==> config.mk <==
export PLATFORM = asap7
export DESIGN_NAME = time_display_scan
export DESIGN_NICKNAME = d
export VERILOG_FILES = /design/src/rtl/time_display_scan.sv
export SDC_FILE = /design/constraint.sdc
export NUM_CORES = 1
export LEC_CHECK = 0
export BUFFER_PORTS_ARGS = -buffer_cell BUFx2_ASAP7_75t_R
export CAP_MARGIN = 20
export CORE_ASPECT_RATIO = 1.4
export CORE_UTILIZATION = 45
export CORNER = TC
export CTS_CLUSTER_DIAMETER = 5
export CTS_CLUSTER_SIZE = 8
export DETAILED_ROUTE_END_ITERATION = 16
export PLACE_DENSITY = 0.74
export SLEW_MARGIN = 20
export SYNTH_ARGS = -nofsm -noshare
export SYNTH_HDL_FRONTEND = slang
export SYNTH_SLANG_ARGS = --single-unit
export TNS_END_PERCENT = 20
==> constraint.sdc <==
# times in ps, capacitances in fF
create_clock -name clk -period 370 [get_ports clk]
set_input_delay 74 -clock clk [delete_from_list [all_inputs] [get_ports clk]]
set_output_delay 74 -clock clk [all_outputs]
set_load 10 [all_outputs]
==> src/rtl/time_display_scan.sv <==
// Six-digit multiplexed seven-segment scanner for HH.MM.SS.
// Latches a coherent time snapshot once per full scan.
module time_display_scan #(
  parameter int REFRESH_DIV   = 100000,
  parameter bit BLANK_HOUR_LZ = 1'b0
) (
  input  logic       clk,
  input  logic       rst,
  input  logic [5:0] seconds,
  input  logic [5:0] minutes,
  input  logic [4:0] hours,
  output logic [5:0] an,
  output logic [6:0] seg,
  output logic       dp
);

  localparam int DW =
    (REFRESH_DIV > 1) ? $clog2(REFRESH_DIV) : 1;
  localparam logic [DW-1:0] LAST = DW'(REFRESH_DIV - 1);

  logic [DW-1:0] div_cnt_q;
  logic [2:0]    idx_q;
  logic [5:0]    sec_q;
  logic [5:0]    min_q;
  logic [4:0]    hr_q;
  logic [5:0]    an_q;
  logic [6:0]    seg_q;
  logic          dp_q;

  logic [5:0]    an_d;
  logic [6:0]    seg_d;
  logic          dp_d;
  logic [5:0]    val;
  logic [3:0]    dig;
  logic          blank;
  logic          tc;

  function automatic logic [6:0] seg_of(
    input logic [3:0] d
  );
    logic [6:0] s;
    unique case (d)
      4'd0:    s = 7'b1000000;
      4'd1:    s = 7'b1111001;
      4'd2:    s = 7'b0100100;
      4'd3:    s = 7'b0110000;
      4'd4:    s = 7'b0011001;
      4'd5:    s = 7'b0010010;
      4'd6:    s = 7'b0000010;
      4'd7:    s = 7'b1111000;
      4'd8:    s = 7'b0000000;
      4'd9:    s = 7'b0010000;
      default: s = 7'b1111111;
    endcase
    return s;
  endfunction

  assign tc = (div_cnt_q == LAST);

  always_comb begin
    val = '0;
    unique case (idx_q)
      3'd0, 3'd1: val = sec_q;
      3'd2, 3'd3: val = min_q;
      3'd4, 3'd5: val = {1'b0, hr_q};
      default:    val = '0;
    endcase
    // odd digit index selects the tens digit
    if (idx_q[0]) dig = 4'(val / 6'd10);
    else          dig = 4'(val % 6'd10);
    blank = BLANK_HOUR_LZ
         && (idx_q == 3'd5)
         && (dig == 4'd0);
    an_d  = ~(6'b1 << idx_q);
    seg_d = blank ? 7'b1111111 : seg_of(dig);
    dp_d  = ~(((idx_q == 3'd2) || (idx_q == 3'd4))
              && !sec_q[0]);
  end

  always_ff @(posedge clk or negedge rst) begin
    if (!rst) begin
      div_cnt_q <= '0;
      idx_q     <= '0;
      sec_q     <= '0;
      min_q     <= '0;
      hr_q      <= '0;
      an_q      <= 6'b111111;
      seg_q     <= 7'b1111111;
      dp_q      <= 1'b1;
    end else begin
      div_cnt_q <= tc ? '0 : div_cnt_q + 1'b1;
      if (tc) idx_q <= (idx_q == 3'd5) ? 3'd0 : idx_q + 3'd1;
      if ((idx_q == 3'd0) && (div_cnt_q == '0)) begin
        sec_q <= seconds;
        min_q <= minutes;
        hr_q  <= hours;
      end
      an_q  <= an_d;
      seg_q <= seg_d;
      dp_q  <= dp_d;
    end
  end

  assign an  = an_q;
  assign seg = seg_q;
  assign dp  = dp_q;

endmodule

==> asap7_excerpts/config.mk <==
# Excerpt of asap7/config.mk
# The design's config.mk overrides what is set with ?=.
export DONT_USE_CELLS          = *x1p*_ASAP7* *xp*_ASAP7*
export DONT_USE_CELLS          += SDF* ICG*
export IO_PLACER_H             ?= M4
export IO_PLACER_V             ?= M5
export MIN_ROUTING_LAYER       ?= M2
export MIN_CLK_ROUTING_LAYER   ?= M4
export MAX_ROUTING_LAYER       ?= M7
==> asap7_excerpts/tech.lef <==
# Excerpt of asap7/lef/asap7_tech_1x_201209.lef
LAYER M2
  TYPE ROUTING ;
  DIRECTION HORIZONTAL ;
  WIDTH 0.018 ;
  PITCH 0.045 0.036 ;
END M2
LAYER M3
  TYPE ROUTING ;
  DIRECTION VERTICAL ;
  PITCH 0.036 ;
  WIDTH 0.018 ;
END M3
LAYER M4
  TYPE ROUTING ;
  DIRECTION HORIZONTAL ;
  PITCH 0.048 ;
  WIDTH 0.024 ;
END M4
LAYER M5
  TYPE ROUTING ;
  DIRECTION VERTICAL ;
  PITCH 0.048 ;
  WIDTH 0.024 ;
END M5
LAYER M6
  TYPE ROUTING ;
  DIRECTION HORIZONTAL ;
  PITCH 0.064 ;
  WIDTH 0.032 ;
END M6
LAYER M7
  TYPE ROUTING ;
  DIRECTION VERTICAL ;
  PITCH 0.064 ;
  WIDTH 0.032 ;
  TYPE ROUTING ;
  DIRECTION VERTICAL ;
END M7
# Excerpt of asap7/lef/asap7sc7p5t_28_R_1x_220121a.lef
SITE asap7sc7p5t
  CLASS CORE ;
  SIZE 0.054 BY 0.270 ;
END asap7sc7p5t
==> asap7_excerpts/setRC.tcl <==
# Excerpt of asap7/setRC.tcl
# kohm/um and fF/um, for estimates until the routed wires are extracted.
set_layer_rc -layer M2 -resistance 4.62311E-02 -capacitance 1.84542E-01
set_layer_rc -layer M3 -resistance 3.63251E-02 -capacitance 1.53955E-01
set_layer_rc -layer M4 -resistance 2.03083E-02 -capacitance 1.89434E-01
set_layer_rc -layer M5 -resistance 1.93005E-02 -capacitance 1.71593E-01
set_layer_rc -layer M6 -resistance 1.18619E-02 -capacitance 1.76146E-01
set_layer_rc -layer M7 -resistance 1.25311E-02 -capacitance 1.47030E-01
set_wire_rc -signal -resistance 3.23151E-02 -capacitance 1.73323E-01
set_wire_rc -clock -resistance 5.13971E-02 -capacitance 1.44549E-01
==> asap7_excerpts/cells.lib <==
/* An excerpt, not the whole library; the values are those that the flow read. Cells: for some kinds
   of gate, the type with the most instances after synthesis of run 1. It also covers part of the
   worst setup path after synthesis of run 1. Delay tables are given for some arcs of that path. Of
   an arc's conditions, only those that set its delay on the path are kept. The other tables are
   samples, cut to their first index points. All files have the units and conditions of the first.
   Everything else is left out. */
/* asap7/lib/NLDM/asap7sc7p5t_AO_RVT_TT_nldm_211120.lib.gz */
library (asap7sc7p5t_AO_RVT_TT_nldm_211120) {
  delay_model : table_lookup;
  capacitive_load_unit (1,ff);
  leakage_power_unit : "1pW";
  time_unit : "1ps";
  voltage_unit : "1V";
  nom_temperature : 25;
  nom_voltage : 0.7;
  operating_conditions (PVT_0P7V_25C) {
    process : 1;
    temperature : 25;
    voltage : 0.7;
  }
  power_lut_template (power_template_7x7_x1) {
    variable_1 : input_transition_time;
    variable_2 : total_output_net_capacitance;
  }
  cell (AO21x1_ASAP7_75t_R) {
    area : 0.08748;
    leakage_power () {
      value : 121.333;
    }
    pin (Y) {
      direction : output;
      function : "(A1 * A2) + (B)";
      internal_power () {
        related_pin : "B";
        when : "(!A1 * !A2)";
        rise_power (power_template_7x7_x1) {
          index_1 ("5, 10, 20");
          index_2 ("0.72, 1.44, 2.88");
          values ( \
            "0.101072, 0.105126, 0.108445", \
            "0.096912, 0.100737, 0.104178", \
            "0.092836, 0.0960597, 0.100402" \
          );
        }
      }
    }
    pin (A1) {
      direction : input;
      capacitance : 0.556025;
      rise_capacitance : 0.556025;
      fall_capacitance : 0.547479;
    }
    pin (A2) {
      direction : input;
      capacitance : 0.57002;
      rise_capacitance : 0.57002;
      fall_capacitance : 0.56961;
    }
    pin (B) {
      direction : input;
      capacitance : 0.570737;
      rise_capacitance : 0.56451;
      fall_capacitance : 0.570737;
    }
  }
}
/* asap7/lib/NLDM/asap7sc7p5t_INVBUF_RVT_TT_nldm_220122.lib.gz */
library (asap7sc7p5t_INVBUF_RVT_TT_nldm_211120) {
  cell (INVx1_ASAP7_75t_R) {
    area : 0.04374;
    leakage_power () {
      value : 51.1588;
    }
    pin (Y) {
      direction : output;
      function : "!A";
    }
    pin (A) {
      direction : input;
      capacitance : 0.619928;
      rise_capacitance : 0.619928;
      fall_capacitance : 0.619647;
    }
  }
}
/* asap7/lib/NLDM/asap7sc7p5t_SEQ_RVT_TT_nldm_220123.lib */
library (asap7sc7p5t_SEQ_RVT_TT_nldm_220123) {
  power_lut_template (passive_power_template_7x1) {
    variable_1 : input_transition_time;
  }
  cell (DFFASRHQNx1_ASAP7_75t_R) {
    area : 0.37908;
    leakage_power () {
      value : 288.555;
    }
    pin (QN) {
      direction : output;
      function : "IQN";
    }
    pin (CLK) {
      direction : input;
      capacitance : 0.462899;
      rise_capacitance : 0.462899;
      fall_capacitance : 0.461096;
      internal_power () {
        when : "(!D * !RESETN * !SETN * !QN)";
        rise_power (passive_power_template_7x1) {
          index_1 ("5, 10, 20");
          values ( \
            "0.267014, 0.264108, 0.259228" \
          );
        }
      }
    }
    pin (D) {
      direction : input;
      capacitance : 0.561679;
      rise_capacitance : 0.561679;
      fall_capacitance : 0.558755;
    }
    pin (RESETN) {
      direction : input;
      capacitance : 0.73979;
      rise_capacitance : 0.73979;
      fall_capacitance : 0.737324;
    }
    pin (SETN) {
      direction : input;
      capacitance : 1.07945;
      rise_capacitance : 1.07724;
      fall_capacitance : 1.07945;
    }
    ff (IQN,IQNN) {
      clear : "!SETN";
      clocked_on : "CLK";
      next_state : "!D";
      preset : "!RESETN";
    }
  }
}
/* asap7/lib/NLDM/asap7sc7p5t_SIMPLE_RVT_TT_nldm_211120.lib.gz */
library (asap7sc7p5t_SIMPLE_RVT_TT_nldm_211120) {
  lu_table_template (delay_template_7x7_x1) {
    variable_1 : input_net_transition;
    variable_2 : total_output_net_capacitance;
  }
  cell (AND2x2_ASAP7_75t_R) {
    area : 0.08748;
    leakage_power () {
      value : 149.786;
    }
    pin (Y) {
      direction : output;
      function : "(A * B)";
    }
    pin (A) {
      direction : input;
      capacitance : 0.483326;
      rise_capacitance : 0.483326;
      fall_capacitance : 0.470103;
    }
    pin (B) {
      direction : input;
      capacitance : 0.526322;
      rise_capacitance : 0.526025;
      fall_capacitance : 0.526322;
    }
  }
  cell (NOR2x1_ASAP7_75t_R) {
    area : 0.08748;
    leakage_power () {
      value : 82.0628;
    }
    pin (Y) {
      direction : output;
      function : "(!A * !B)";
    }
    pin (A) {
      direction : input;
      capacitance : 1.00136;
      rise_capacitance : 0.963743;
      fall_capacitance : 1.00136;
    }
    pin (B) {
      direction : input;
      capacitance : 1.01718;
      rise_capacitance : 1.01718;
      fall_capacitance : 1.01471;
    }
  }
  cell (OR4x1_ASAP7_75t_R) {
    area : 0.10206;
    pin (Y) {
      direction : output;
      function : "(A) + (B) + (C) + (D)";
      timing () {
        related_pin : "D";
        timing_sense : positive_unate;
        timing_type : combinational;
        cell_fall (delay_template_7x7_x1) {
          index_1 ("5, 10, 20, 40, 80, 160, 320");
          index_2 ("0.72, 1.44, 2.88, 5.76, 11.52, 23.04, 46.08");
          values ( \
            "36.674, 40.7448, 47.3437, 58.3922, 78.1093, 115.792, 190.54", \
            "37.6846, 41.7428, 48.3407, 59.393, 79.099, 116.809, 191.546", \
            "39.549, 43.6281, 50.2253, 61.2706, 80.98, 118.685, 193.412", \
            "42.9612, 47.0284, 53.5922, 64.6341, 84.3385, 122.039, 196.768", \
            "47.8582, 52.0525, 58.8766, 70.0989, 89.9795, 127.712, 202.461", \
            "54.7942, 59.236, 66.3184, 77.8726, 98.0583, 136.125, 210.858", \
            "65.7483, 70.5089, 78.165, 90.1969, 110.737, 148.931, 224.166" \
          );
        }
      }
    }
    pin (A) {
      direction : input;
      capacitance : 0.596175;
      rise_capacitance : 0.596175;
      fall_capacitance : 0.592498;
    }
    pin (B) {
      direction : input;
      capacitance : 0.551855;
      rise_capacitance : 0.541074;
      fall_capacitance : 0.551855;
    }
    pin (C) {
      direction : input;
      capacitance : 0.547777;
      rise_capacitance : 0.537029;
      fall_capacitance : 0.547777;
    }
    pin (D) {
      direction : input;
      capacitance : 0.567232;
      rise_capacitance : 0.554792;
      fall_capacitance : 0.567232;
    }
  }
  cell (XOR2x2_ASAP7_75t_R) {
    area : 0.16038;
    pin (Y) {
      direction : output;
      function : "(A * !B) + (!A * B)";
      timing () {
        related_pin : "B";
        timing_sense : negative_unate;
        timing_type : combinational;
        when : "A";
        cell_rise (delay_template_7x7_x1) {
          index_1 ("5, 10, 20, 40, 80, 160, 320");
          index_2 ("1.44, 2.88, 5.76, 11.52, 23.04, 46.08, 92.16");
          values ( \
            "32.5345, 36.3248, 42.84, 54.7157, 77.7193, 123.356, 214.509", \
            "34.2749, 38.0655, 44.5554, 56.4433, 79.4343, 125.095, 216.234", \
            "37.7394, 41.5295, 48.0387, 59.902, 82.9035, 128.555, 219.702", \
            "43.6157, 47.4716, 53.9766, 65.8144, 88.7999, 134.452, 225.6", \
            "52.0016, 55.7896, 62.2897, 74.1808, 97.1982, 142.854, 233.986", \
            "63.9462, 67.7605, 74.2719, 86.1931, 109.219, 154.952, 246.014", \
            "81.2097, 85.0174, 91.5746, 103.507, 126.559, 172.199, 263.328" \
          );
        }
      }
    }
    pin (A) {
      direction : input;
      capacitance : 0.920837;
      rise_capacitance : 0.839147;
      fall_capacitance : 0.920837;
    }
    pin (B) {
      direction : input;
      capacitance : 0.972031;
      rise_capacitance : 0.972031;
      fall_capacitance : 0.964337;
    }
  }
}
After elaboration in Yosys (flattened, before gate mapping)
Memories as Yosys holds them, arrays and structs flattened. A register that Yosys moved wholly into a read port is not among the register bits.
Index checks and enable logic that the tools add are counted.
Storage, ports and cells
  flip-flop bits (word level): 44
  logic and storage cells: 35
  bits of input ports: 19
  memory bits (read-only): 112
  memories kept: 1
  output and inout bits: 14
Memories
  (no name shown): depth 16, width 7, read ports 1, clocked after Yosys merged registers in 1, write ports 0, line 42  | unique case (d)
Operators by class
  add/sub/neg operators: 2
  reductions and logical operators: 10
  divide/modulo/power cells: 2
  equality and inequality tests: 6
  bitwise gates (word level): 2
  muxes and demuxes: 4
  shifts and indexed selects: 1
Operator list (count)
  6-bit case mux with 3 select lines: 1
  17-bit by 1-bit adder with 17-bit output, second input constant: 1
  17-bit == test, second input constant: 1
  17-bit zero test: 1
  17-bit two-way mux: 1
  6-bit by 4-bit divider with 6-bit output, second input constant: 1
  3-bit by 2-bit == test with 1-bit output, second input constant: 2
  3-bit == test, second input constant: 2
  6-bit by 4-bit modulo with 6-bit output, second input constant: 1
  6-bit NOT: 1
  2-bit OR reduction: 3
  1-bit by 3-bit << shifter with 6-bit output, first input constant: 1
  4-bit two-way mux: 1
  3-bit by 1-bit adder with 3-bit output, second input constant: 1
  3-bit by 1-bit == test with 1-bit output, second input constant: 1
  3-bit zero test: 1
  3-bit two-way mux: 1
  1-bit logical AND: 2
  1-bit zero test: 2
  1-bit logical OR: 1
  1-bit NOT: 1

Logic depth before layout (Yosys ltp)
Gate-level depths: netlist of run 1.
  depth after elaboration: 5
  depth in mapped cells: 10
  mapped depth without buffers: 8

Worst setup path after synthesis of run 1
Ideal clock, no wire load.
  kind: flip-flop to flip-flop
  start: reg div_cnt_q[1]
  end: reg div_cnt_q[15]
  path buffers: 0
  setup slack: -33.0 ps
  library setup time: 18.8 ps
  arrival time: 384.2 ps
  clock period less this slack: 403.0 ps
  data required time: 351.2 ps
  stages on the path, launching flop included: 9
  path through: DFFASRHQNx1 > OR5x1 > OR4x1 > OR2x2 > OR4x1 > OR3x1 > OR2x2 > XOR2x2 > AND2x2
On the way
  cells in the longest elaborated chain, start to end: 2
  elaborated cells between the ends (all ways): 3
  classes of those cells: add/sub: 1; eq/ne: 1; mux: 1
Ends and longest elaborated chain
  start: declaration: line 21  | logic [DW-1:0] div_cnt_q;
  start signal: assignment: line 91  | div_cnt_q <= tc ? '0 : div_cnt_q + 1'b1;
  17-bit by 1-bit adder with 17-bit output or 17-bit == test (tied branches): line 91, 58
  17-bit two-way mux *: line 91
Mark *: on every way between the ends. The rest lies on a longest branch, timed or not.
A chain may end at the register's enable or synchronous reset.

Worst setup path in the final report of run 1
  start: reg idx_q[1]
  end: reg seg_q[3] (netlist: seg[3])
On the way
  cells in the longest elaborated chain, start to end: 5
  elaborated cells between the ends (all ways): 13
  classes of those cells: div: 2; eq/ne: 5; mux: 2; reduce/logical: 4
Ends and longest elaborated chain
  start: declaration: line 22  | logic [2:0] idx_q;
  start signal: assignment: line 92  | if (tc) idx_q <= (idx_q == 3'd5) ? 3'd0 : idx_q + 3'd1;
  3-bit == test (tied with other cells): line 62  | unique case (idx_q)
  2-bit OR reduction: line 62
  6-bit case mux with 3 select lines *: line 62
  6-bit by 4-bit modulo with 6-bit output or 6-bit by 4-bit divider with 6-bit output (tied branches): line 70, 69
  4-bit two-way mux *: line 69  | if (idx_q[0]) dig = 4'(val / 6'd10);
  end: declaration: line 27  | logic [6:0] seg_q;
Marked as above.

The excerpt's cells in the synthesized netlist of run 1
Instances and area
  DFFASRHQNx1: count 51, area of all instances 19.333 um2
  INVx1: count 26, area of all instances 1.137 um2
  AO21x1: count 24, area of all instances 2.100 um2
  AND2x2: count 23, area of all instances 2.012 um2
  NOR2x1: count 17, area of all instances 1.487 um2
  XOR2x2: count 10, area of all instances 1.604 um2
  OR4x1: count 5, area of all instances 0.510 um2
  types not in the excerpt (25): count 114, area of all instances 12.524 um2
  total: count 270, area of all instances 40.707 um2

Worst setup path after synthesis of run 1, arc by arc
Ideal clock, no wire load.
Start of the path
  kind: flip-flop to flip-flop
  launch clock arrival: 0.0 ps
Arc by arc
  DFFASRHQNx1: arc CLK->QN, edge in and out rise->fall, slew at the input 0.0 ps, fanout 5, output load 3.51 fF, cell delay 68.4 ps
  OR5x1: arc E->Y, edge in and out fall->fall, slew at the input 42.2 ps, fanout 5, output load 3.59 fF, cell delay 66.7 ps
  OR4x1: arc D->Y, edge in and out fall->fall, slew at the input 36.3 ps, fanout 3, output load 2.07 fF, cell delay 49.3 ps
  OR2x2: arc B->Y, edge in and out fall->fall, slew at the input 23.6 ps, fanout 4, output load 3.04 fF, cell delay 32.1 ps
  OR4x1: arc D->Y, edge in and out fall->fall, slew at the input 16.9 ps, fanout 3, output load 2.47 fF, cell delay 47.8 ps
  OR3x1: arc C->Y, edge in and out fall->fall, slew at the input 26.3 ps, fanout 3, output load 1.95 fF, cell delay 38.1 ps
  OR2x2: arc B->Y, edge in and out fall->fall, slew at the input 20.6 ps, fanout 3, output load 2.47 fF, cell delay 30.0 ps
  XOR2x2: arc B->Y, edge in and out fall->rise, slew at the input 15.0 ps, fanout 1, output load 0.48 fF, cell delay 33.5 ps
  AND2x2: arc A->Y, edge in and out rise->rise, slew at the input 9.3 ps, fanout 1, output load 0.56 fF, cell delay 18.5 ps
At the end point
  arrival time: 384.2 ps
  data required time: 351.2 ps
  setup slack: -33.0 ps

==> flow_metrics.tcl, run 1 <==
set metrics [dict create \
    status "complete, no violations" \
    family_with_the_most_delay_on_the_worst_path "compound AO/OA/AOI/OAI gates" \
    setup_violating_endpoint_count_in_the_final_report 0 \
    grt_setup_unrepaired "true" \
    slowest_stage "DFFASRHQNx1_ASAP7_75t_R" \
    final.min_clock_period_ps 367.2 \
    min-delay-start "hours[2]" \
    gr-usage-all-layers_pct 6.290 \
    drt_first_pass_iters 2 \
    finalClockSkew_ps 3.678 \
    synth_async_sr_flop_share_pct 100.0 \
    worstMarginPinSlew_ps 175.4 \
    vdd_ir_drop_max_mv 2.173 \
    critPathArrivalTime_ps 409 \
    fin_total_pwr_uw 274.8 \
    synth-xor-area-share_pct 5.910 \
    fillers 469 \
    ys_seq_elements 51 \
    critPathMaxStageDelay_ps 76 \
    clkSinkCount 51 \
    syn_area_per_cell_um2 0.1508 \
    grt_start_max_net_pins 35 \
    cp-startpoint "idx_q[1]" \
    relative_slew_margins_pct 45.20 \
    insertedDiodeCount 0 \
    wl_m2_um 228 \
    worst_setup_path_end_kind "register" \
    cts_max_path_buffers 2 \
    detail_route.drc_violations 0 \
    worstPathMaxFanout 8 \
    synth_simple_gate_area_share_pct 22.49 \
    setup.worst_path.start_class "register" \
    route.detailed.vias_per_inst 5.812 \
    layout.area.seq_um2 19.33 \
    routedWlPerCell_um 1.429 \
    seq_area_frac_synth_pct 47.49 \
    share_of_the_synthesized_area_in_compound_gates_ao_oa_aoi_oai_pct 18.45 \
    port_buffers 32 \
    post_synth_fa_ha_maj_area_fraction_pct 0.6447 \
    clk_root_buffer_cell "BUFx4_ASAP7_75t_R" \
    gp_congestion 0.5142 \
    synthesis_warning_total 1 \
    utilization_pct 56.23 \
    final_layout_size_suffix_gt1_share_pct 34.59 \
    grt_pass1_vias 2541 \
    final_hold_viol_count 0 \
    power.density_cell_area_mw_per_mm2 5523 \
    initial_utilization_pct 46.01 \
    ios 33 \
    synthDistinctLibCells 32 \
    final_cell_count_no_fill 452 \
    hold_class "input pin to register" \
    finish.net_count 388 \
    critical_path.reg2reg.startpoint "idx_q[1]" \
    worstPathCellList "BUFx3, BUFx3, AND3x1, OA211x2, AO33x2, OA31x2, AOI21x1, OA211x2, AO21x1" \
    maximum_clock_frequency_ghz 2.723 \
    multi_input_area_um2 19.41 \
    htree_levels 2 \
    cts.reportedPaths.clkPinSlew_ps 28 \
    timing.max_cap.violations 0 \
    detail_route.iter0.violations 48 \
    wirelength_um 646 \
    clkLatencyLatePin_ps 59 \
    crit_type "register to register" \
    dieHeight_um 13.25 \
    critical_path_buf_inv_count 2 \
    m3_length_um 352 \
    number_of_nets_still_failing_antenna_checks_after_routing 0 \
    wl_m4_um 48 \
    dpl.cell_count 442 \
    route.vias.total 2627 \
    worst-endpoint-required_ps 412 \
    rrSetupSlack_ps 3 \
    final_min_period_over_clock_period_pct 99.24 \
    detailedPlacementHpwl_um 499.5 \
    wire_length_of_the_first_global_routing_pass_um 1097 \
    synth_comb_area_leader "simple AND/OR/NAND/NOR gates" \
    cts_buffers 5 \
    final_cell_mix "DFFASRHQNx1_ASAP7_75t_R (51), TIEHIx1_ASAP7_75t_R (51), BUFx2_ASAP7_75t_R (33)" \
    rows 41 \
    layout.cell_area.non_filler_um2 49.75 \
    cellLeakagePower_nw 35.72 \
    area_growth_syn_to_fin_pct 22.21 \
    ys_dominant_reg_cell "DFFASRHQNx1_ASAP7_75t_R" \
    postCtsHoldBufs 0 \
    die_width_um 10.04 \
    grt_overflow 0 \
    placeable_core_region_um2 88.47 \
    tns_ps 0 \
    tritoncts "done" \
    placement.cell_area_um2 48.54 \
    dieArea_um2 133.0 \
    synthCells 270 \
    synth_area_um2 40.71 \
    maxSlewViolCount 0 \
]
[per-stage QoR]
stage,hold WS (ps),setup WS (ps)
2_1_floorplan,47.33,-21.87
3_3_place_gp,68.59,7.154
3_5_place_dp,69.51,3.472
4_1_cts,29.76,1.467
5_1_grt,27.99,-6.595
6_report,31.19,2.794
[logic make-up after synthesis]
family	count (synthesis)
compound gates	63
xor+xnor	15
fa+ha+maj	2
buf+inv	38
flops	51
other cells	1
simple gates	100
[registers in the layout, summed over array words and instances (netlist names)]
signal	flops
hr_q	5
an	6
min_q	6
div_cnt_q	17
sec_q	6
idx_q	3
seg	7
dp	1
[where the power goes]
part	switching (mW)	internal, mW
Combinational	0.0352	0.0251
Clock	0.0501	0.0398
Sequential	0.00327	0.121
[synthesized netlist by cell type (3+ instances only)]
cell type	number	area, um^2
XOR2x2_ASAP7_75t_R	10	1.604
OR2x2_ASAP7_75t_R	4	0.3499
OA211x2_ASAP7_75t_R	3	0.3499
XNOR2x2_ASAP7_75t_R	5	0.8019
OA21x2_ASAP7_75t_R	9	0.9185
INVx1_ASAP7_75t_R	26	1.137
NOR2x1_ASAP7_75t_R	17	1.487
AOI21x1_ASAP7_75t_R	3	0.3499
AO221x1_ASAP7_75t_R	3	0.4374
NAND2x1_ASAP7_75t_R	11	0.9623
OR4x1_ASAP7_75t_R	5	0.5103
AND2x2_ASAP7_75t_R	23	2.012
OAI21x1_ASAP7_75t_R	8	0.9331
OR3x1_ASAP7_75t_R	15	1.312
AO211x2_ASAP7_75t_R	5	1.166
AND3x1_ASAP7_75t_R	12	1.050
AO21x1_ASAP7_75t_R	24	2.100
DFFASRHQNx1_ASAP7_75t_R	51	19.33
AOI211x1_ASAP7_75t_R	3	0.5249
BUFx2_ASAP7_75t_R	11	0.8019
AND4x1_ASAP7_75t_R	8	0.8165
[timing repair]
| action | in CTS | in global routing |
|---|---|---|
| pin swaps | 0 | 1 |
| endpoints found under the setup margin | 3 | 6 |
| setup buffers | 1 | 1 |
| gates resized for setup | 1 | 3 |
[routing by layer]
metal	part of all wire [%]	GRT usage, %	vias up
M7	0	0	-
M6	0	0	0
M5	2.6	2.198	0
M4	7.4	2.476	17
M3	54	13.92	109
M2	35	12.01	1431
M1	-	-	1070
[area by class of cell]
| cell class | count | area share (%) |
|---|---|---|
| tie | 51 | 4.484 |
| tap | 82 | 4.807 |
| timing repair buffer | 53 | 8.617 |
| multi-input combinational | 180 | 39.01 |
| clock inverter | 1 | 0.1758 |
| clock buffer | 7 | 1.583 |
| sequential | 51 | 38.86 |
| inverter | 27 | 2.462 |
[path summary, 6_finish.rpt]
| check | depth (start not counted) | to |
|---|---|---|
| min | 2 | hr_q[2] |
| max | 9 | seg[3] |
| min in group asynchronous | 1 | div_cnt_q[12] |
| min reg2reg | 1 | div_cnt_q[0] |
| max reg2reg | 9 | seg[3] |
| max in group asynchronous | 2 | div_cnt_q[11] |
(Power assumes the default switching activity.)
==> run 2: changes to the inputs <==
--- a/config.mk
+++ b/config.mk
@@ -14,6 +14,7 @@
 export CTS_CLUSTER_SIZE = 8
 export DETAILED_ROUTE_END_ITERATION = 16
 export PLACE_DENSITY = 0.74
+export SETUP_SLACK_MARGIN = 10.0
 export SLEW_MARGIN = 20
 export SYNTH_ARGS = -nofsm -noshare
 export SYNTH_HDL_FRONTEND = slang
==> flow_metrics.tcl, run 2 (same netlist as run 1, synthesis figures left out) <==
set metrics [dict create \
    status "complete, no violations" \
    detailedPlace.worstSlack_ps 3.472 \
    final_min_period_over_clock_period_pct 98.72 \
    wirelength_um 647 \
    cts_max_path_buffers 2 \
    comb_power_share_pct 22.1 \
    gr-usage-all-layers_pct 6.365 \
    layout.area.seq_um2 19.33 \
    fillers 474 \
    min-delay-start "hours[2]" \
    crit_type "register to register" \
    cts.reportedPaths.clkPinSlew_ps 28 \
    dieHeight_um 13.25 \
    grt_setup_unrepaired "true" \
    port_buffers 32 \
    critPathArrivalTime_ps 419 \
    setup.worst_path.start_class "register" \
    route.detailed.vias_per_inst 5.739 \
    die_width_um 10.04 \
    placement.cell_area_um2 48.54 \
    postLayoutSetupSlackWorst_ps 4.732 \
    insertedDiodeCount 0 \
    placeable_core_region_um2 88.47 \
    seqPwrFrac_pct 45.2 \
    cellLeakagePower_nw 36.68 \
    routedWlPerCell_um 1.419 \
    final_cell_count_no_fill 456 \
    gp_congestion 0.5142 \
    worst-endpoint-required_ps 424 \
    wl_m2_um 229 \
    clkLatencyLatePin_ps 59 \
    detail_route.iter0.violations 57 \
    multi_input_area_um2 19.60 \
    final_layout_size_suffix_gt1_share_pct 35.83 \
    clk_root_buffer_cell "BUFx4_ASAP7_75t_R" \
    worstPathMaxFanout 8 \
    final_hold_viol_count 0 \
    r2r-end "seg[3]" \
    wl_m4_um 49 \
    switching_share_pct 32.24 \
    vdd_ir_drop_max_mv 2.182 \
    detail_route.drc_violations 0 \
    power.density_cell_area_mw_per_mm2 5479 \
    worstMarginPinSlew_ps 176.1 \
    dieArea_um2 133.0 \
    hold_depth 2 \
    hold_class "input pin to register" \
    layout.cell_area.non_filler_um2 50.29 \
    cts_buffers 5 \
    netSwitchingPower_uw 88.82 \
    ios 33 \
    detailedPlacementHpwl_um 499.5 \
    setup_violating_endpoint_count_in_the_final_report 0 \
    number_of_nets_still_failing_antenna_checks_after_routing 0 \
    grt_pass1_vias 2583 \
    rrSetupSlack_ps 5 \
    largest_reg_flops 17 \
    area_growth_syn_to_fin_pct 23.53 \
    clkSinkCount 51 \
    slowest_stage "DFFASRHQNx1_ASAP7_75t_R" \
    critical_path_buf_inv_count 2 \
    relative_slew_margins_pct 44.96 \
    critical_path.reg2reg.startpoint "idx_q[1]" \
    final_cell_mix "DFFASRHQNx1_ASAP7_75t_R (51), TIEHIx1_ASAP7_75t_R (51), BUFx2_ASAP7_75t_R (33)" \
    tritoncts "done" \
    rows 41 \
    finalClockSkew_ps 3.827 \
    dpl.cell_count 442 \
    maxSlewViolCount 0 \
    timing.max_cap.violations 0 \
    route.vias.total 2617 \
    initial_utilization_pct 46.01 \
    grt_start_max_net_pins 35 \
    internal_power_uw 186.7 \
    wire_length_of_the_first_global_routing_pass_um 1110 \
    worst_setup_path_end_kind "register" \
    m3_length_um 352 \
    critPathMaxStageDelay_ps 74 \
    reg2reg_depth 9 \
    drt_first_pass_iters 4 \
    finish.net_count 392 \
    family_with_the_most_delay_on_the_worst_path "simple AND/OR/NAND/NOR gates" \
    highest_layer "M5" \
    p_clk_share_pct 32.7 \
    htree_levels 2 \
    fin_total_pwr_uw 275.5 \
    cp-startpoint "idx_q[1]" \
    maximum_clock_frequency_ghz 2.738 \
    worst_case_hold_path_end_point "hr_q[2]" \
    worstPathCellList "BUFx3, BUFx3, AND3x1, OA211x2, XNOR2x2, AND3x1, OR3x2, OA211x2, AO21x1" \
    tns_ps 0 \
    final.min_clock_period_ps 365.3 \
    top_register "div_cnt_q" \
    grt_overflow 0 \
]
-- run 2: cell types whose count changed in the layout (fill, tap and decap cells not counted) --
cell and change:
AND2x2_ASAP7_75t_R -2, AND2x4_ASAP7_75t_R +2, AND3x1_ASAP7_75t_R -1, AND3x2_ASAP7_75t_R +1
BUFx3_ASAP7_75t_R +4, NAND2x1_ASAP7_75t_R -1, NAND2x2_ASAP7_75t_R +1
-- run 2: area by class of cell --
type | instances | share of cell area (%)
clock buffer | 7 | 1.566
clock inverter | 1 | 0.1740
sequential | 51 | 38.45
timing repair buffer | 57 | 9.220
tap | 82 | 4.755
inverter | 27 | 2.435
tie | 51 | 4.436
multi-input combinational | 180 | 38.97
-- run 2: layer usage --
layer	vias to the layer above	global-route usage [%]
M1	1078	-
M2	1414	12.01
M3	108	14.24
M4	17	2.476
M5	0	2.198
M6	0	0
M7	-	0
-- run 2: per-stage QoR --
step           util [%]  hold slack [ps]
2_1_floorplan         -            47.33
3_3_place_gp      54.86            68.59
3_5_place_dp      54.86            69.51
4_1_cts           56.46            29.76
5_1_grt           56.84            27.99
6_report          56.84            31.17
-- run 2: power by group through the flow --
stage	registers, mW	logic [mW]	clock network (mW)
4_1_cts	0.124	0.0603	0.0923
5_1_grt	0.125	0.0642	0.0965
3_3_place_gp	0.128	0.0586	0
3_5_place_dp	0.128	0.0590	0
6_report	0.124	0.0610	0.0900
2_1_floorplan	0.128	0.0462	0
-- run 2: worst max-delay path by stage --
stage | cells past startpoint | slack, ps | to
2_1_floorplan | 8 | -22 | div_cnt_q[15]
3_3_place_gp | 9 | 7 | seg[0]
3_5_place_dp | 9 | 3 | seg[0]
4_1_cts | 9 | 7 | seg[3]
5_1_grt | 9 | -5 | seg[0]
6_report | 9 | 5 | seg[3]
-- run 2: repair_timing --
item / 4_1_cts / 5_1_grt
setup endpoints to repair: 6 / 7
pin swaps: 6 / 6
setup buffers: 5 / 1
hold buffers: 0 / 0
gates resized for setup: 3 / 5
==> run 3: changes to the inputs <==
--- a/config.mk
+++ b/config.mk
@@ -5,7 +5,7 @@
 export SDC_FILE = /design/constraint.sdc
 export NUM_CORES = 1
 export LEC_CHECK = 0
-export BUFFER_PORTS_ARGS = -buffer_cell BUFx2_ASAP7_75t_R
+export BUFFER_PORTS_ARGS = -buffer_cell BUFx4_ASAP7_75t_R
 export CAP_MARGIN = 20
 export CORE_ASPECT_RATIO = 1.4
 export CORE_UTILIZATION = 45
@@ -13,7 +13,7 @@
 export CTS_CLUSTER_DIAMETER = 5
 export CTS_CLUSTER_SIZE = 8
 export DETAILED_ROUTE_END_ITERATION = 16
-export PLACE_DENSITY = 0.74
+export PLACE_DENSITY = 0.71
 export SETUP_SLACK_MARGIN = 10.0
 export SLEW_MARGIN = 20
 export SYNTH_ARGS = -nofsm -noshare
==> constraint.sdc (replaced) <==
# times in ps, capacitances in fF
create_clock -name clk -period 475 [get_ports clk]
set_input_delay 95 -clock clk [delete_from_list [all_inputs] [get_ports clk]]
set_output_delay 95 -clock clk [all_outputs]
set_load 10 [all_outputs]
==> flow_metrics.tcl, run 3 (same netlist as run 1, synthesis figures left out) <==
set metrics [dict create \
    status "complete, no violations" \
    grt_start_max_net_pins 52 \
    wirelength_um 622 \
    insertedDiodeCount 0 \
    slowest_stage "DFFASRHQNx1_ASAP7_75t_R" \
    route.detailed.vias_per_inst 5.843 \
    initial_utilization_pct 46.01 \
    tns_ps 0 \
    ios 33 \
    grt_overflow 0 \
    wire_length_of_the_first_global_routing_pass_um 1070 \
    family_with_the_most_delay_on_the_worst_path "simple AND/OR/NAND/NOR gates" \
    area_growth_syn_to_fin_pct 19.59 \
    final_min_period_over_clock_period_pct 89.63 \
    finish.net_count 370 \
    setup_violating_endpoint_count_in_the_final_report 0 \
    number_of_nets_still_failing_antenna_checks_after_routing 0 \
    critical_path_buf_inv_count 0 \
    worst-endpoint-required_ps 517 \
    cts_max_path_buffers 2 \
    relative_slew_margins_pct 59.10 \
    maximum_clock_frequency_ghz 2.349 \
    grt_setup_unrepaired "false" \
    worst_setup_path_end_kind "register" \
    final_cell_mix "DFFASRHQNx1_ASAP7_75t_R (51), TIEHIx1_ASAP7_75t_R (51), BUFx4_ASAP7_75t_R (37)" \
    largest_reg_flops 17 \
    routedWlPerCell_um 1.436 \
    rows 41 \
    cts.repair_timing.setup_buffer_count 0 \
    dieHeight_um 13.25 \
    wl_m4_um 43 \
    tritoncts "done" \
    final_hold_viol_count 0 \
    clkSinkCount 51 \
    detailedPlacementHpwl_um 477.6 \
    gr-usage-all-layers_pct 6.099 \
    finalClockSkew_ps 4.706 \
    worstPathCellList "OR5x1, OR4x1, OR2x2, OR4x1, OR3x1, OR2x2, XOR2x2, AND2x2" \
    setup.worst_path.start_class "register" \
    clk_root_buffer_cell "BUFx4_ASAP7_75t_R" \
    top_register "div_cnt_q" \
    hold-worst-slack_ps 53.41 \
    critPathArrivalTime_ps 468 \
    fillers 477 \
    wl_m2_um 221 \
    worstMarginPinSlew_ps 130.9 \
    cellLeakagePower_nw 33.68 \
    vdd_ir_drop_max_mv 1.399 \
    route.vias.total 2530 \
    timing.max_cap.violations 0 \
    post_cts_resize_count 0 \
    power.density_cell_area_mw_per_mm2 4221 \
    detail_route.iter0.violations 41 \
    crit_type "register to register" \
    grt_pass1_vias 2450 \
    drt_first_pass_iters 4 \
    gp_congestion 0.5232 \
    die_width_um 10.04 \
    maxSlewViolCount 0 \
    port_buffers 32 \
    final.min_clock_period_ps 425.8 \
    htree_levels 2 \
    dieArea_um2 133.0 \
    final_layout_size_suffix_gt1_share_pct 30.48 \
    postCtsHoldBufs 0 \
    worstPathMaxFanout 5 \
    critPathMaxStageDelay_ps 80 \
    cts_buffers 5 \
    cts.reportedPaths.clkPinSlew_ps 29 \
    clkLatencyLatePin_ps 59 \
    detail_route.drc_violations 0 \
    m3_length_um 343 \
    placeable_core_region_um2 88.47 \
    hold_class "input pin to async pin" \
]
run 3: changes by cell type in the layout (fill, tap and decap cells not counted), moves of 2 or more:
cell	before	now
AND2x2_ASAP7_75t_R	20	23
BUFx2_ASAP7_75t_R	33	0
BUFx3_ASAP7_75t_R	23	3
BUFx6f_ASAP7_75t_R	2	0
BUFx4_ASAP7_75t_R	5	37
AND2x4_ASAP7_75t_R	3	0
run 3: worst register-to-register path, stage delays in order, from the launching register on:
cell and delay [ps]:
DFFASRHQNx1_ASAP7_75t_R 80, OR5x1_ASAP7_75t_R 70, OR4x1_ASAP7_75t_R 52, OR2x2_ASAP7_75t_R 34, OR4x1_ASAP7_75t_R 49, OR3x1_ASAP7_75t_R 39, OR2x2_ASAP7_75t_R 31, XOR2x2_ASAP7_75t_R 34
AND2x2_ASAP7_75t_R 19
run 3: through the flow:
stage          setup WS (ps)  utilization, %  instances  area [um^2]  power [mW]
4_1_cts                51.57           55.03        433        48.68      0.2074
5_1_grt                43.90           55.03        433        48.68      0.2133
2_1_floorplan          71.98               -        320        42.89      0.1354
6_report               49.24           55.03        433        48.68      0.2055
3_3_place_gp           64.46           54.27        426        48.01      0.1475
3_5_place_dp           58.26           54.27        426        48.01      0.1480
run 3: metal layers:
layer / up-vias / part of all wire [%] / GRT usage, %
M7: - / 0 / 0
M6: 0 / 0 / 0
M5: 0 / 2.3 / 1.827
M4: 13 / 6.9 / 2.290
M3: 84 / 55 / 13.58
M2: 1400 / 36 / 11.93
M1: 1033 / - / -
run 3: path summary, 6_finish.rpt:
check                              from             to  slack (ps)  cells past startpoint
setup / recovery           div_cnt_q[1]  div_cnt_q[15]          49                      8
hold / removal                      rst   div_cnt_q[1]          53                      1
setup reg to reg           div_cnt_q[1]  div_cnt_q[15]          49                      8
hold reg to reg            div_cnt_q[0]   div_cnt_q[0]          62                      0
max in group asynchronous           rst         seg[4]         348                      1
min in group clk               hours[1]        hr_q[1]          59                      2
run 3: area by class of cell:
class	instances	area, um^2	share of cell area (%)
clock inverters	2	0.1604	0.3294
repair buffers	35	3.528	7.248
well taps	82	2.391	4.912
clock buffers	5	0.5103	1.048
flip-flops and latches	51	19.33	39.71
inverters	27	1.196	2.456
tie cells	51	2.231	4.582
multi-input cells	180	19.33	39.71
run 3: power breakdown:
group	leakage, nW	internal [mW]	switching, mW
logic	24.3	0.0213	0.0270
clock network	0.776	0.0212	0.0393
registers	8.63	0.0943	0.00237
